<file path="src/rtl/addsub_sequencer.sv">
// addsub_sequencer
// ----------------
// Multi-cycle controller that time-shares one combinational WIDTH-bit adder
// and one bitwise inverter bank to perform ADD, SUB, NEG and PASS for the ALU.
// SUB takes two adder passes: first ~b+1 into a temp register, then a+temp.
// ADD, NEG and PASS finish in a single adder pass.
//
// Optional feature macro: ADDSUB_SEQ_FLAGS_EN
//   defined   : c_out and ovf are computed and registered on completion.
//   undefined : flag logic is removed and c_out/ovf are tied to 0; result,
//               timing and handshake are identical.
//
// Parameters
//   WIDTH   datapath width of operands, result and the shared adder
//
// Ports
//   clk     in   1      rising-edge clock
//   clr     in   1      asynchronous active-high reset
//   start   in   1      request, sampled only in IDLE and DONE
//   op      in   2      00 ADD, 01 SUB, 10 NEG, 11 PASS
//   a       in   WIDTH  operand A, captured on an accepted start
//   b       in   WIDTH  operand B, captured on an accepted start
//   busy    out  1      high while in PASS1/PASS2
//   done    out  1      one-cycle pulse when result/flags are newly updated
//   result  out  WIDTH  final sum, held until the next done
//   c_out   out  1      carry out of the final adder pass
//   ovf     out  1      signed overflow of the requested operation

module addsub_sequencer #(
    parameter int WIDTH = 32
) (
    input  logic             clk,
    input  logic             clr,
    input  logic             start,
    input  logic [1:0]       op,
    input  logic [WIDTH-1:0] a,
    input  logic [WIDTH-1:0] b,
    output logic             busy,
    output logic             done,
    output logic [WIDTH-1:0] result,
    output logic             c_out,
    output logic             ovf
);

    typedef enum logic [1:0] {
        IDLE  = 2'd0,
        PASS1 = 2'd1,
        PASS2 = 2'd2,
        DONE  = 2'd3
    } state_t;

    localparam logic [1:0] OP_ADD  = 2'b00;
    localparam logic [1:0] OP_SUB  = 2'b01;
    localparam logic [1:0] OP_NEG  = 2'b10;
    localparam logic [1:0] OP_PASS = 2'b11;

    localparam logic [WIDTH-1:0] ONE = {{(WIDTH-1){1'b0}}, 1'b1};

    state_t           state_q;
    logic [1:0]       op_q;
    logic [WIDTH-1:0] a_q;
    logic [WIDTH-1:0] b_q;
    logic [WIDTH-1:0] tmp_q;
    logic [WIDTH-1:0] result_q;
    logic             busy_q;
    logic             done_q;

    logic [WIDTH-1:0] add_a;
    logic [WIDTH-1:0] add_b;
    logic [WIDTH-1:0] add_sum;
    logic             commit;

    // Operand steering for the single shared adder. Negation is done as
    // inverter + constant 1 on the second adder input, so the adder's own
    // carry-in is never needed. Outside the pass states the adder idles on
    // (a_q, 0), which nothing consumes.
    always_comb begin
        add_a = a_q;
        add_b = '0;
        case (state_q)
            PASS1: begin
                case (op_q)
                    OP_ADD: begin
                        add_a = a_q;
                        add_b = b_q;
                    end
                    OP_SUB: begin
                        add_a = ~b_q;
                        add_b = ONE;
                    end
                    OP_NEG: begin
                        add_a = ~a_q;
                        add_b = ONE;
                    end
                    OP_PASS: begin
                        add_a = a_q;
                        add_b = '0;
                    end
                    default: begin
                        add_a = a_q;
                        add_b = '0;
                    end
                endcase
            end
            PASS2: begin
                add_a = a_q;
                add_b = tmp_q;
            end
            default: begin
                add_a = a_q;
                add_b = '0;
            end
        endcase
    end

    // The final pass of every operation: PASS1 for single-pass ops, PASS2
    // for SUB. This is the only cycle in which the visible outputs update.
    assign commit = ((state_q == PASS1) && (op_q != OP_SUB)) || (state_q == PASS2);

`ifdef ADDSUB_SEQ_FLAGS_EN
    localparam logic [WIDTH-1:0] MOST_NEG = {1'b1, {(WIDTH-1){1'b0}}};

    logic [WIDTH:0] add_full;
    logic           add_carry;
    logic           ovf_d;
    logic           cout_q;
    logic           ovf_q;

    assign add_full  = {1'b0, add_a} + {1'b0, add_b};
    assign add_sum   = add_full[WIDTH-1:0];
    assign add_carry = add_full[WIDTH];

    // Overflow is judged from the original operands rather than the
    // negated b, so SUB with b = most-negative is still reported correctly.
    always_comb begin
        ovf_d = 1'b0;
        case (op_q)
            OP_ADD:  ovf_d = (a_q[WIDTH-1] == b_q[WIDTH-1]) &&
                             (add_sum[WIDTH-1] != a_q[WIDTH-1]);
            OP_SUB:  ovf_d = (a_q[WIDTH-1] != b_q[WIDTH-1]) &&
                             (add_sum[WIDTH-1] != a_q[WIDTH-1]);
            OP_NEG:  ovf_d = (a_q == MOST_NEG);
            OP_PASS: ovf_d = 1'b0;
            default: ovf_d = 1'b0;
        endcase
    end

    // Flag registers load together with the result on the committing pass.
    always_ff @(posedge clk or posedge clr) begin
        if (clr) begin
            cout_q <= 1'b0;
            ovf_q  <= 1'b0;
        end else if (commit) begin
            cout_q <= add_carry;
            ovf_q  <= ovf_d;
        end
    end

    assign c_out = cout_q;
    assign ovf   = ovf_q;
`else
    assign add_sum = add_a + add_b;
    assign c_out   = 1'b0;
    assign ovf     = 1'b0;
`endif

    // Control FSM with registered busy/done. Operands are latched only when
    // a start is accepted in IDLE or DONE, so later input changes and starts
    // that arrive while busy have no effect on the running operation.
    always_ff @(posedge clk or posedge clr) begin
        if (clr) begin
            state_q  <= IDLE;
            op_q     <= OP_ADD;
            a_q      <= '0;
            b_q      <= '0;
            tmp_q    <= '0;
            result_q <= '0;
            busy_q   <= 1'b0;
            done_q   <= 1'b0;
        end else begin
            done_q <= 1'b0;
            if (commit) begin
                result_q <= add_sum;
            end
            case (state_q)
                IDLE, DONE: begin
                    if (start) begin
                        op_q    <= op;
                        a_q     <= a;
                        b_q     <= b;
                        busy_q  <= 1'b1;
                        state_q <= PASS1;
                    end else begin
                        busy_q  <= 1'b0;
                        state_q <= IDLE;
                    end
                end
                PASS1: begin
                    if (op_q == OP_SUB) begin
                        tmp_q   <= add_sum;
                        state_q <= PASS2;
                    end else begin
                        busy_q  <= 1'b0;
                        done_q  <= 1'b1;
                        state_q <= DONE;
                    end
                end
                PASS2: begin
                    busy_q  <= 1'b0;
                    done_q  <= 1'b1;
                    state_q <= DONE;
                end
                default: begin
                    busy_q  <= 1'b0;
                    state_q <= IDLE;
                end
            endcase
        end
    end

    assign busy   = busy_q;
    assign done   = done_q;
    assign result = result_q;

endmodule

</file>
<file path="config.mk">
export PLATFORM = asap7
export DESIGN_NAME = addsub_sequencer
export DESIGN_NICKNAME = d
export VERILOG_FILES = /design/src/rtl/addsub_sequencer.sv
export SDC_FILE = /design/constraint.sdc
export NUM_CORES = 1
export LEC_CHECK = 0
export ABC_AREA = 1
export ABC_CLOCK_PERIOD_IN_PS = 485
export BUFFER_PORTS_ARGS = -buffer_cell BUFx3_ASAP7_75t_R
export CORE_ASPECT_RATIO = 0.8
export CORE_MARGIN = 2.5
export CORE_UTILIZATION = 62
export CORNER = BC
export DETAILED_ROUTE_END_ITERATION = 8
export MAX_ROUTING_LAYER = M5
export PLACE_DENSITY = 0.82
export SYNTH_ARGS = -nofsm -noshare
export SYNTH_HDL_FRONTEND = slang
export SYNTH_SLANG_ARGS = --single-unit
</file>
<file path="constraint.sdc">
# times in ps, capacitances in fF
create_clock -name clk -period 485 [get_ports clk]
set_input_delay 145.5 -clock clk [delete_from_list [all_inputs] [get_ports clk]]
set_output_delay 145.5 -clock clk [all_outputs]
set_load 3 [all_outputs]
</file>
# Word-level counts from Yosys, hierarchy flattened
# Cells that the tools add are included.
# totals
out_inout_bits	36
wordCells	40
in_bits	69
register_bits	134
# classes
muxes	12
n_reduce_logical	9
bitwise	2
addsub	1
eq_ne	8
# op_table
cell	n
$pmux W32 S3	2
$not A32 Y32	2
$pmux W32 S2	1
$add A32 B32 Y32	1
$mux W32	1
$eq A2 B2 Y1 const B	4
$pmux W2 S3	1
$reduce_or A2 Y1	3
$mux W1	5
$eq A2 B1 Y1 const B	2
$logic_not A2 Y1	2
$reduce_and A2 Y1	2
$pmux W1 S3	1
$ne A2 B1 Y1 const B	1
$ne A2 B2 Y1 const B	1
$pmux W1 S2	1
$logic_and A1 B1 Y1	1
$logic_or A1 B1 Y1	1

# Logic depth before layout (Yosys ltp)
# Gate-level depths: netlist (run 1).
# logic_depth
depth_word	5
mapped_depth	19
mapped_depth_nobuf	17

# Worst setup path before layout (run 1)
# Ideal clock, no wire load.
# synth_path
path_type	flip-flop to flip-flop
startpoint	register state_q[1]
endpoint	register result_q[30] (netlist: result[30])
period_less_slack_ps	351.7
required_time_ps	469.8
path_stages_with_launch	18
arrival_time_ps	336.5
path_slack_ps	133.3
setup_ps	15.2
path_cell_list	DFFASRHQNx1 -> INVx2 -> NOR2x2 -> NAND2x2 -> BUFx6f -> BUFx3 -> NOR2x1 -> NOR2x1 -> NAND2x1 -> FAx1 -> NOR2x1 -> OAI21x1 -> OAI21x1 -> NAND2x2 -> AOI21x1 -> OAI21x1 -> NAND2x1 -> AOI21x1
# synth_via
elab_chain_len	3
# synth_lines
item	line	text
from (decl)	59	state_t state_q;
from (signal assigned)	172	state_q <= IDLE;
from (signal assigned)	192	state_q <= PASS1;
from (signal assigned)	195	state_q <= IDLE;
$eq A2 B2 Y1 or $eq A2 B1 Y1 (tied branches)	80, 118	
$pmux W32 S2 (tied with other cells)	80	case (state_q)
$add A32 B32 Y32 or $logic_or A1 B1 Y1 (tied branches)	162, 118	
to (signal assigned)	183	result_q <= add_sum;
to (decl)	64	logic [WIDTH-1:0] result_q;
# Several ways; a longest one is shown, not always the timed one.
# A chain may end at the register's enable or synchronous reset.

# Worst setup path after layout (run 1)
# layout_path
startpoint	register state_q[1]
endpoint	register result_q[24] (netlist: result[24])
# The elaborated chain is that of the path after synthesis.

==> results.tsv, run 1 <==
metric	value	unit
clock tree buffer depth	2	
gp weighted congestion	0.724	
Max Fclk	2.43	GHz
DIE WIDTH	24.0	um
final slew viol count	0	
clock sink count	134	
most frequent cells in the layout	286 x NOR2x1, 244 x INVx1, 140 x OAI21x1	
core area	281	um^2
worst-path fanout max	18	
initial DRC count	289	
Cell Rows	55	
CTS tree	built	
crit-path max cell delay	55	ps
Post-Syn Area	179	um^2
Final Hold Fails	0	
I/O Buffers	102	
Max Cap Viol	0	
status	finished clean	
synth unique cells	34	
clock slew at reported path FFs	12	ps
Clk Latency, worst-skew pair	65	ps
Tmin final	412	ps
first-pass GRT wire length	6.10	mm
Final setup viols	0	
RSZ-0062 raised after global routing	no	
setup TNS	0	ps
M3 Wirelength	1.68	mm
GR Util All Layers	0.127	
quantity of hold-fixing buffers added after cts	0	
vias per cell	7.12	
crit end category	flop	
Layout Nets	1757	
area delta synth->final	11.1	%
Fill cells	1532	
Critical Path Start Type	flop	
TritonCTS Buffers	17	
Yosys reg bits	134	
WL/cell	2.18	um
Initial Util	0.636	
CP max stage cell	DFFASRHQNx1	
synth warn	1	
Mean Syn Cell Area	0.122	um^2
num ports	105	
number of buffers inserted by post-CTS setup repair	0	
critical path class	reg2reg	
sequential share of the synthesized area	0.284	
DRC	0	
Die Ht	20.2	um
clk root buf	BUFx4	
Post-Route Skew	4.91	ps
vias	12900	
M4 WL	584	um
ANT nets after route	0	
area of the multi-input gates	111	um^2
Slew @ Worst Pin	175	ps
largest net degree at the start of global routing	66	
Crit path arrival time	461	ps
Final HPWL DP	3.33	mm
M2 wire length	1.58	mm
DRT Pass-1 Iters	4	
layout cell share with drive strength beyond 1	0.171	
Register Area	50.8	um^2
Cells after Synth	1470	
relative slew slack	0.454	
post-cts sizing count	0	
commonest non-fill, non-tap cell in the layout	NOR2x1	
die area	484	um^2
crit path cell chain	INVx2 > NOR2x2 > NAND2x2 > BUFx3 > NOR2x1 > NOR2x1 > NAND3x1 > NAND2x1 > NOR2x1 > NAND2x1 > NOR2x2 > AND2x4 > NAND2x2 > INVx2 > OAI21x1 > NAND2x1 > AOI21x1	
period utilization	0.850	
H-tree depth	4	
vias in the first global route	11500	
n_diodes	0	
worst endpoint required time	534	ps
min-delay worst type	reg2reg	
total length of routed wires	3.94	mm
total grt overflow	0	
-- registers in the layout, indices dropped and copies added (netlist names) --
name / cells
a_q: 32
b_q: 32
result: 32
tmp_q: 32
op_q: 2
state_q: 2
busy: 1
done: 1
-- per-layer routing --
| metal | track usage | vias to the layer above | part of all wire |
|---|---|---|---|
| M7 | - | - | 0 |
| M6 | - | 0 | 0 |
| M5 | 0.0203 | 0 | 0.026 |
| M4 | 0.0427 | 88 | 0.15 |
| M3 | 0.170 | 825 | 0.43 |
| M2 | 0.245 | 7040 | 0.40 |
| M1 | - | 4938 | - |
-- synth_stat cells (all sizes together) --
| master | n | area, um^2 |
|---|---|---|
| AND2 | 29 | 2.60 |
| AND3 | 3 | 0.262 |
| AO21 | 86 | 7.52 |
| AO32 | 1 | 0.117 |
| AOI21 | 138 | 16.1 |
| AOI22 | 12 | 1.75 |
| BUF | 53 | 4.83 |
| DFFASRHQN | 134 | 50.8 |
| FA | 1 | 0.204 |
| INV | 261 | 11.7 |
| MAJ | 3 | 0.394 |
| NAND2 | 164 | 16.6 |
| NAND3 | 62 | 9.94 |
| NOR2 | 306 | 27.9 |
| NOR3 | 11 | 1.90 |
| OA21 | 4 | 0.408 |
| OAI21 | 140 | 16.3 |
| OAI22 | 31 | 4.52 |
| OR5 | 1 | 0.117 |
| TIEHI | 1 | 0.0437 |
| TIELO | 1 | 0.0437 |
| XNOR2 | 1 | 0.160 |
| XOR2 | 27 | 4.34 |
-- final timing paths --
path                                       start  cells after the start  slack (ps)                     end
max                         state_q[1]$_DFF_PP0_                     17          73  result[24]$_DFFE_PP0P_
min                        result[0]$_DFFE_PP0P_                      2          48   result[0]$_DFFE_PP0P_
max reg2reg                 state_q[1]$_DFF_PP0_                     17          73  result[24]$_DFFE_PP0P_
min reg2reg                result[0]$_DFFE_PP0P_                      2          48   result[0]$_DFFE_PP0P_
max in group asynchronous                    clr                      3         278     a_q[17]$_DFFE_PP0P_
min in group asynchronous                    clr                      2         109   result[5]$_DFFE_PP0P_
-- logic make-up after synthesis --
logic type | after synthesis | synth area share
other | 2 | 0.000490
AND/OR/NAND/NOR | 576 | 0.332
AO/OA/AOI/OAI | 412 | 0.262
buffers and inverters | 314 | 0.0925
flip-flops | 134 | 0.284
adder cells (fa/ha/maj) | 4 | 0.00335
XOR/XNOR | 28 | 0.0252
-- layout make-up --
type	count	area share
Clock buffer	22	0.0198
Clock inverter	10	0.00433
Inverter	261	0.0591
Multi-Input combinational cell	1020	0.561
Sequential cell	134	0.256
Tap cell	110	0.0162
Tie cell	136	0.0300
Timing Repair Buffer	117	0.0536
-- worst max-delay path: cells and delay by family, from the launching register on --
kind                   cells  cell delay [ps]
flip-flops                 1               55
AND/OR/NAND/NOR           12              248
buffers and inverters      3               59
AO/OA/AOI/OAI              2               21
-- through the flow --
stage | setup slack, ps | hold WS (ps) | area [um^2] | std cells | utilization
5_1_grt | 57.4 | 50.0 | 198 | 1810 | 0.707
2_1_floorplan | 89.7 | 47.6 | 184 | 1604 | -
6_report | 72.9 | 48.1 | 198 | 1810 | 0.707
3_5_place_dp | 80.7 | 47.9 | 194 | 1778 | 0.690
4_1_cts | 79.7 | 48.4 | 198 | 1810 | 0.707
3_3_place_gp | 89.6 | 47.4 | 194 | 1778 | 0.690
Power of run 1 is left out: the tool's default activity adds up to more than one toggle a clock period on the data nets, which glitch-free logic cannot reach.
==> inputs of run 2 (changes only) <==
ABC_CLOCK_PERIOD_IN_PS = 370   (was 485)
CORE_UTILIZATION = 56   (was 62)
PLACE_DENSITY = 0.78   (was 0.82)
clock period = 370 ps   (was 485 ps; I/O delays follow)
==> results.tsv, run 2 (synthesis gave the netlist of run 1 again) <==
metric	value	unit	change
Post-Route Skew	6.36	ps	was 4.91 ps
Final HPWL DP	3.40	mm	was 3.33 mm
gp weighted congestion	0.694		was 0.724
GR Util All Layers	0.122		was 0.127
first-pass GRT wire length	6.29	mm	was 6.10 mm
most frequent cells in the layout	279 x NOR2x1, 244 x INVx1, 140 x OAI21x1		was 286 x NOR2x1, 244 x INVx1, 140 x OAI21x1
status	finished clean		unchanged
clock tree buffer depth	2		unchanged
Max Fclk	2.74	GHz	was 2.43 GHz
I/O Buffers	102		unchanged
Cell Rows	58		was 55
hold path cells	3		was 2
Critical Path Start Type	flop		unchanged
RR Startpoint	op_q[1]$_DFFE_PP0P_		was state_q[1]$_DFF_PP0_
Final Hold Fails	0		unchanged
area delta synth->final	13.1	%	was 11.1%
Layout Nets	1779		was 1,757
RR Endpoint	result[27]$_DFFE_PP0P_		was result[24]$_DFFE_PP0P_
period utilization	0.987		was 0.850
clk root buf	BUFx4		unchanged
vias in the first global route	11600		was 11.5k
R2R setup slack	5	ps	was 73 ps
core area	312	um^2	was 281 um^2
relative slew slack	0.481		was 0.454
RSZ-0062 raised after global routing	no		unchanged
Final setup viols	0		unchanged
CTS tree	built		unchanged
clock sink count	134		unchanged
commonest non-fill, non-tap cell in the layout	NOR2x1		unchanged
num ports	105		unchanged
TritonCTS Buffers	17		unchanged
die area	524	um^2	was 484 um^2
min-delay worst type	reg2reg		unchanged
DRC	0		unchanged
total grt overflow	0		unchanged
worst endpoint required time	418	ps	was 534 ps
Max Cap Viol	0		unchanged
Crit path arrival time	413	ps	was 461 ps
largest net degree at the start of global routing	52		was 66
initial DRC count	278		was 289
vias per cell	7.00		was 7.12
Initial Util	0.572		was 0.636
vias	12900		about the same
DRT Pass-1 Iters	4		unchanged
Reg2Reg Depth	15		was 17
final core occ	0.648		was 0.707
Worst Hold Path EP	result[16]$_DFFE_PP0P_		was result[0]$_DFFE_PP0P_
layout cell share with drive strength beyond 1	0.189		was 0.171
Slew @ Worst Pin	166	ps	was 175 ps
worst-path fanout max	32		was 18
hold_sp	result[16]$_DFFE_PP0P_		was result[0]$_DFFE_PP0P_
final slew viol count	0		unchanged
Die Ht	21.0	um	was 20.2 um
H-tree depth	4		unchanged
ANT nets after route	0		unchanged
crit end category	flop		unchanged
setup TNS	0	ps	unchanged
Fill cells	1739		was 1,532
Tmin final	365	ps	was 412 ps
n_diodes	0		unchanged
critical path class	reg2reg		unchanged
WL/cell	2.17	um	was 2.18 um
total length of routed wires	4.00	mm	was 3.94 mm
DIE WIDTH	25.0	um	was 24.0 um
Clk Latency, worst-skew pair	66	ps	was 65 ps
clock slew at reported path FFs	12	ps	about the same
-- run 2: cell count changes in the layout (fill, tap and decap cells not counted), sizes merged --
cell / delta
INV: -1
BUF: +23
-- run 2: final cells by class --
cell class                 instances  area [um^2]  share of cell area
multi-input combinational       1020          112               0.554
sequential                       134         50.8               0.251
clock buffer                      23         4.53              0.0224
clock inverter                     9        0.758             0.00375
tie                              136         5.95              0.0294
tap                              116         3.38              0.0167
timing repair buffer             139         12.9              0.0638
inverter                         261         11.7              0.0580
-- run 2: per-stage QoR --
stage | cells | instance area (um^2) | hold WS (ps) | setup slack (ps)
after global routing | 1838 | 202 | 50.2 | 0.627
after floorplan | 1604 | 184 | 47.6 | 9.25
after global placement | 1797 | 195 | 47.2 | 6.16
after detailed placement | 1797 | 195 | 47.8 | 0.283
after CTS | 1831 | 201 | 48.5 | 13.2
final | 1838 | 202 | 48.1 | 4.96
-- run 2: worst max-delay path by stage --
stage,start,slack [ps],endpoint
after floorplan,clr,9,a_q[0]$_DFFE_PP0P_
after global placement,op_q[0]$_DFFE_PP0P_,6,tmp_q[27]$_DFFE_PP0P_
final,op_q[1]$_DFFE_PP0P_,5,result[27]$_DFFE_PP0P_
after CTS,op_q[0]$_DFFE_PP0P_,13,result[31]$_DFFE_PP0P_
after detailed placement,op_q[0]$_DFFE_PP0P_,0.3,tmp_q[27]$_DFFE_PP0P_
after global routing,op_q[1]$_DFFE_PP0P_,0.6,result[24]$_DFFE_PP0P_
-- run 2: worst max-delay path, cell delays in order (launching register included) --
cell and delay (ps):
DFFASRHQNx1 56, BUFx3 24, NOR2x2 17, NAND2x2 12
BUFx6f 21, OAI22x1 26, OAI21x1 17, NAND2x1 24
NOR2x1 25, NAND2x2 21, NOR2x1 18, NAND2x1 13
AOI21x1 10, OAI21x1 13, NAND2x1 13, AOI21x1 11
-- run 2: metal layers --
layer	vias to the layer above	global-route usage	wire length (um)	share of wire
M5	0	0.0165	86	0.022
M2	7001	0.245	1660	0.41
M1	4982	-	-	-
M6	0	-	0	0
M4	71	0.0369	544	0.14
M3	808	0.163	1710	0.43
M7	-	-	0	0
-- run 2: repair_timing --
item	in CTS	in global routing
setup buffers	2	7
pin swaps	0	6
cloned	0	0
gates resized for setup	0	13
setup endpoints to repair	4	30
hold buffers	0	0
Power of run 2 is left out for the same reason.
==> inputs of run 3 (changes only) <==
BUFFER_PORTS_ARGS = -buffer_cell BUFx2_ASAP7_75t_R   (was -buffer_cell BUFx3_ASAP7_75t_R)
==> results.tsv, run 3 (synthesis gave the netlist of run 1 again) <==
metric	value	unit	change
num ports	105		unchanged
P per Cell Area	33200	nW/um^2	
RSZ-0062 raised after global routing	yes		was no
DIE WIDTH	25.0	um	unchanged
WL/cell	2.20	um	was 2.17 um
Initial Util	0.572		unchanged
Tmin final	362	ps	was 365 ps
layout cell share with drive strength beyond 1	0.190		was 0.189
M3 Wirelength	1.75	mm	was 1.71 mm
total length of routed wires	4.06	mm	was 4.00 mm
Layout Nets	1791		was 1,779
largest net degree at the start of global routing	49		was 52
critical path class	reg2reg		unchanged
vias	13000		was 12.9k
clock tree buffer depth	2		unchanged
most frequent cells in the layout	283 x NOR2x1, 243 x INVx1, 140 x OAI21x1		was 279 x NOR2x1, 244 x INVx1, 140 x OAI21x1
Static Leak	0.109	uW	
Crit path arrival time	410	ps	was 413 ps
status	finished clean		unchanged
Peak supply drop	8.40	mV	
DRT Pass-1 Iters	4		unchanged
R2R setup slack	8	ps	was 5 ps
commonest non-fill, non-tap cell in the layout	NOR2x1		unchanged
core area	312	um^2	unchanged
min-delay worst type	reg2reg		unchanged
worst-path fanout max	23		was 32
crit end category	flop		unchanged
clock sink count	134		unchanged
M4 WL	605	um	was 544 um
initial DRC count	221		was 278
Fill cells	1687		was 1,739
period utilization	0.977		was 0.987
M2 wire length	1.62	mm	was 1.66 mm
Max Fclk	2.77	GHz	was 2.74 GHz
Final Cell Area	201	um^2	was 202 um^2
CTS tree	built		unchanged
I/O Buffers	102		unchanged
total grt overflow	0		unchanged
Die Ht	21.0	um	unchanged
die area	524	um^2	unchanged
DRC	0		unchanged
clk root buf	BUFx4		unchanged
area delta synth->final	12.7	%	was 13.1%
Power, Total	6670	uW	
Max Cap Viol	0		unchanged
Final Hold Fails	0		unchanged
vias per cell	7.02		was 7.00
vias in the first global route	11300		was 11.6k
gp weighted congestion	0.708		was 0.694
Final HPWL DP	3.41	mm	was 3.40 mm
quantity of hold-fixing buffers added after cts	0		unchanged
TritonCTS Buffers	17		unchanged
GR Util All Layers	0.122		about the same
Critical Path Start Type	flop		unchanged
Slew @ Worst Pin	158	ps	was 166 ps
final slew viol count	0		unchanged
H-tree depth	4		unchanged
Placement Cell Area	194	um^2	was 195 um^2
Post-Route Skew	5.07	ps	was 6.36 ps
clock slew at reported path FFs	12	ps	about the same
relative slew slack	0.507		was 0.481
Final setup viols	0		unchanged
worst endpoint required time	419	ps	was 418 ps
Cell Rows	58		unchanged
first-pass GRT wire length	6.20	mm	was 6.29 mm
Reg2Reg Depth	17		was 15
ANT nets after route	0		unchanged
Clk Latency, worst-skew pair	66	ps	about the same
hold path cells	3		unchanged
n_diodes	0		unchanged
run 3: final cells by class:
| cell class | count | area [um^2] | area share |
|---|---|---|---|
| Multi-Input combinational cell | 1020 | 112 | 0.554 |
| Sequential cell | 134 | 50.8 | 0.252 |
| Timing Repair Buffer | 151 | 12.7 | 0.0630 |
| Inverter | 261 | 11.7 | 0.0583 |
| Tie cell | 136 | 5.95 | 0.0296 |
| Clock buffer | 22 | 4.32 | 0.0214 |
| Tap cell | 116 | 3.38 | 0.0168 |
| Clock inverter | 9 | 0.787 | 0.00391 |
run 3: what timing repair did:
action,CTS,global route
endpoints found under the setup margin,0,39
setup buffers,0,15
gates resized for setup,0,6
run 3: critical path: stages (launching register included):
cell and delay (ps):
DFFASRHQNx1 52, BUFx3 24, NAND2x2 20, AOI21x1 16, BUFx6f 23, NOR2x1 23, INVx1 15, NAND3x1 22
NAND2x2 14, NOR2x1 24, NAND2x2 17, NOR2x2 15, NAND2x2 9, INVx1 8, NAND2x1 9, NAND3x1 14
NAND2x1 16, AOI21x1 11
run 3: power by group:
part,internal (uW),leakage [uW],switching [uW],total [uW]
combinational,1660,0.0886,3210,4880
sequential,977,0.0157,237,1210
clock,340,0.00468,237,578
total,2980,0.109,3690,6670
run 3: per-stage QoR:
| stage | std cells | TNS, ps | setup slack (ps) | utilization | hold WS [ps] |
|---|---|---|---|---|---|
| 2_1_floorplan | 1604 | 0 | 9.25 | - | 47.6 |
| 3_3_place_gp | 1803 | 0 | 8.47 | 0.623 | 46.7 |
| 3_5_place_dp | 1803 | 0 | 3.15 | 0.623 | 47.2 |
| 4_1_cts | 1834 | 0 | 0.127 | 0.639 | 47.9 |
| 5_1_grt | 1849 | -8.90 | -2.65 | 0.645 | 49.1 |
| 6_report | 1849 | 0 | 8.37 | 0.645 | 47.7 |
run 3: path summary, 6_finish.rpt:
path,startpoint,to
setup / recovery,op_q[1]$_DFFE_PP0P_,result[25]$_DFFE_PP0P_
setup reg to reg,op_q[1]$_DFFE_PP0P_,result[25]$_DFFE_PP0P_
hold / removal,result[11]$_DFFE_PP0P_,result[11]$_DFFE_PP0P_
hold reg to reg,result[11]$_DFFE_PP0P_,result[11]$_DFFE_PP0P_
max in group asynchronous,clr,b_q[26]$_DFFE_PP0P_
min in group asynchronous,clr,result[6]$_DFFE_PP0P_
run 3: routing by layer:
metal / track usage / vias up / share of wire
M3: 0.163 / 817 / 0.43
M1: - / 5006 / -
M6: - / 0 / 0
M2: 0.240 / 7062 / 0.40
M4: 0.0412 / 86 / 0.15
M7: - / - / 0
M5: 0.0145 / 0 / 0.019
Note: power is estimated with default switching activity, not from simulation.
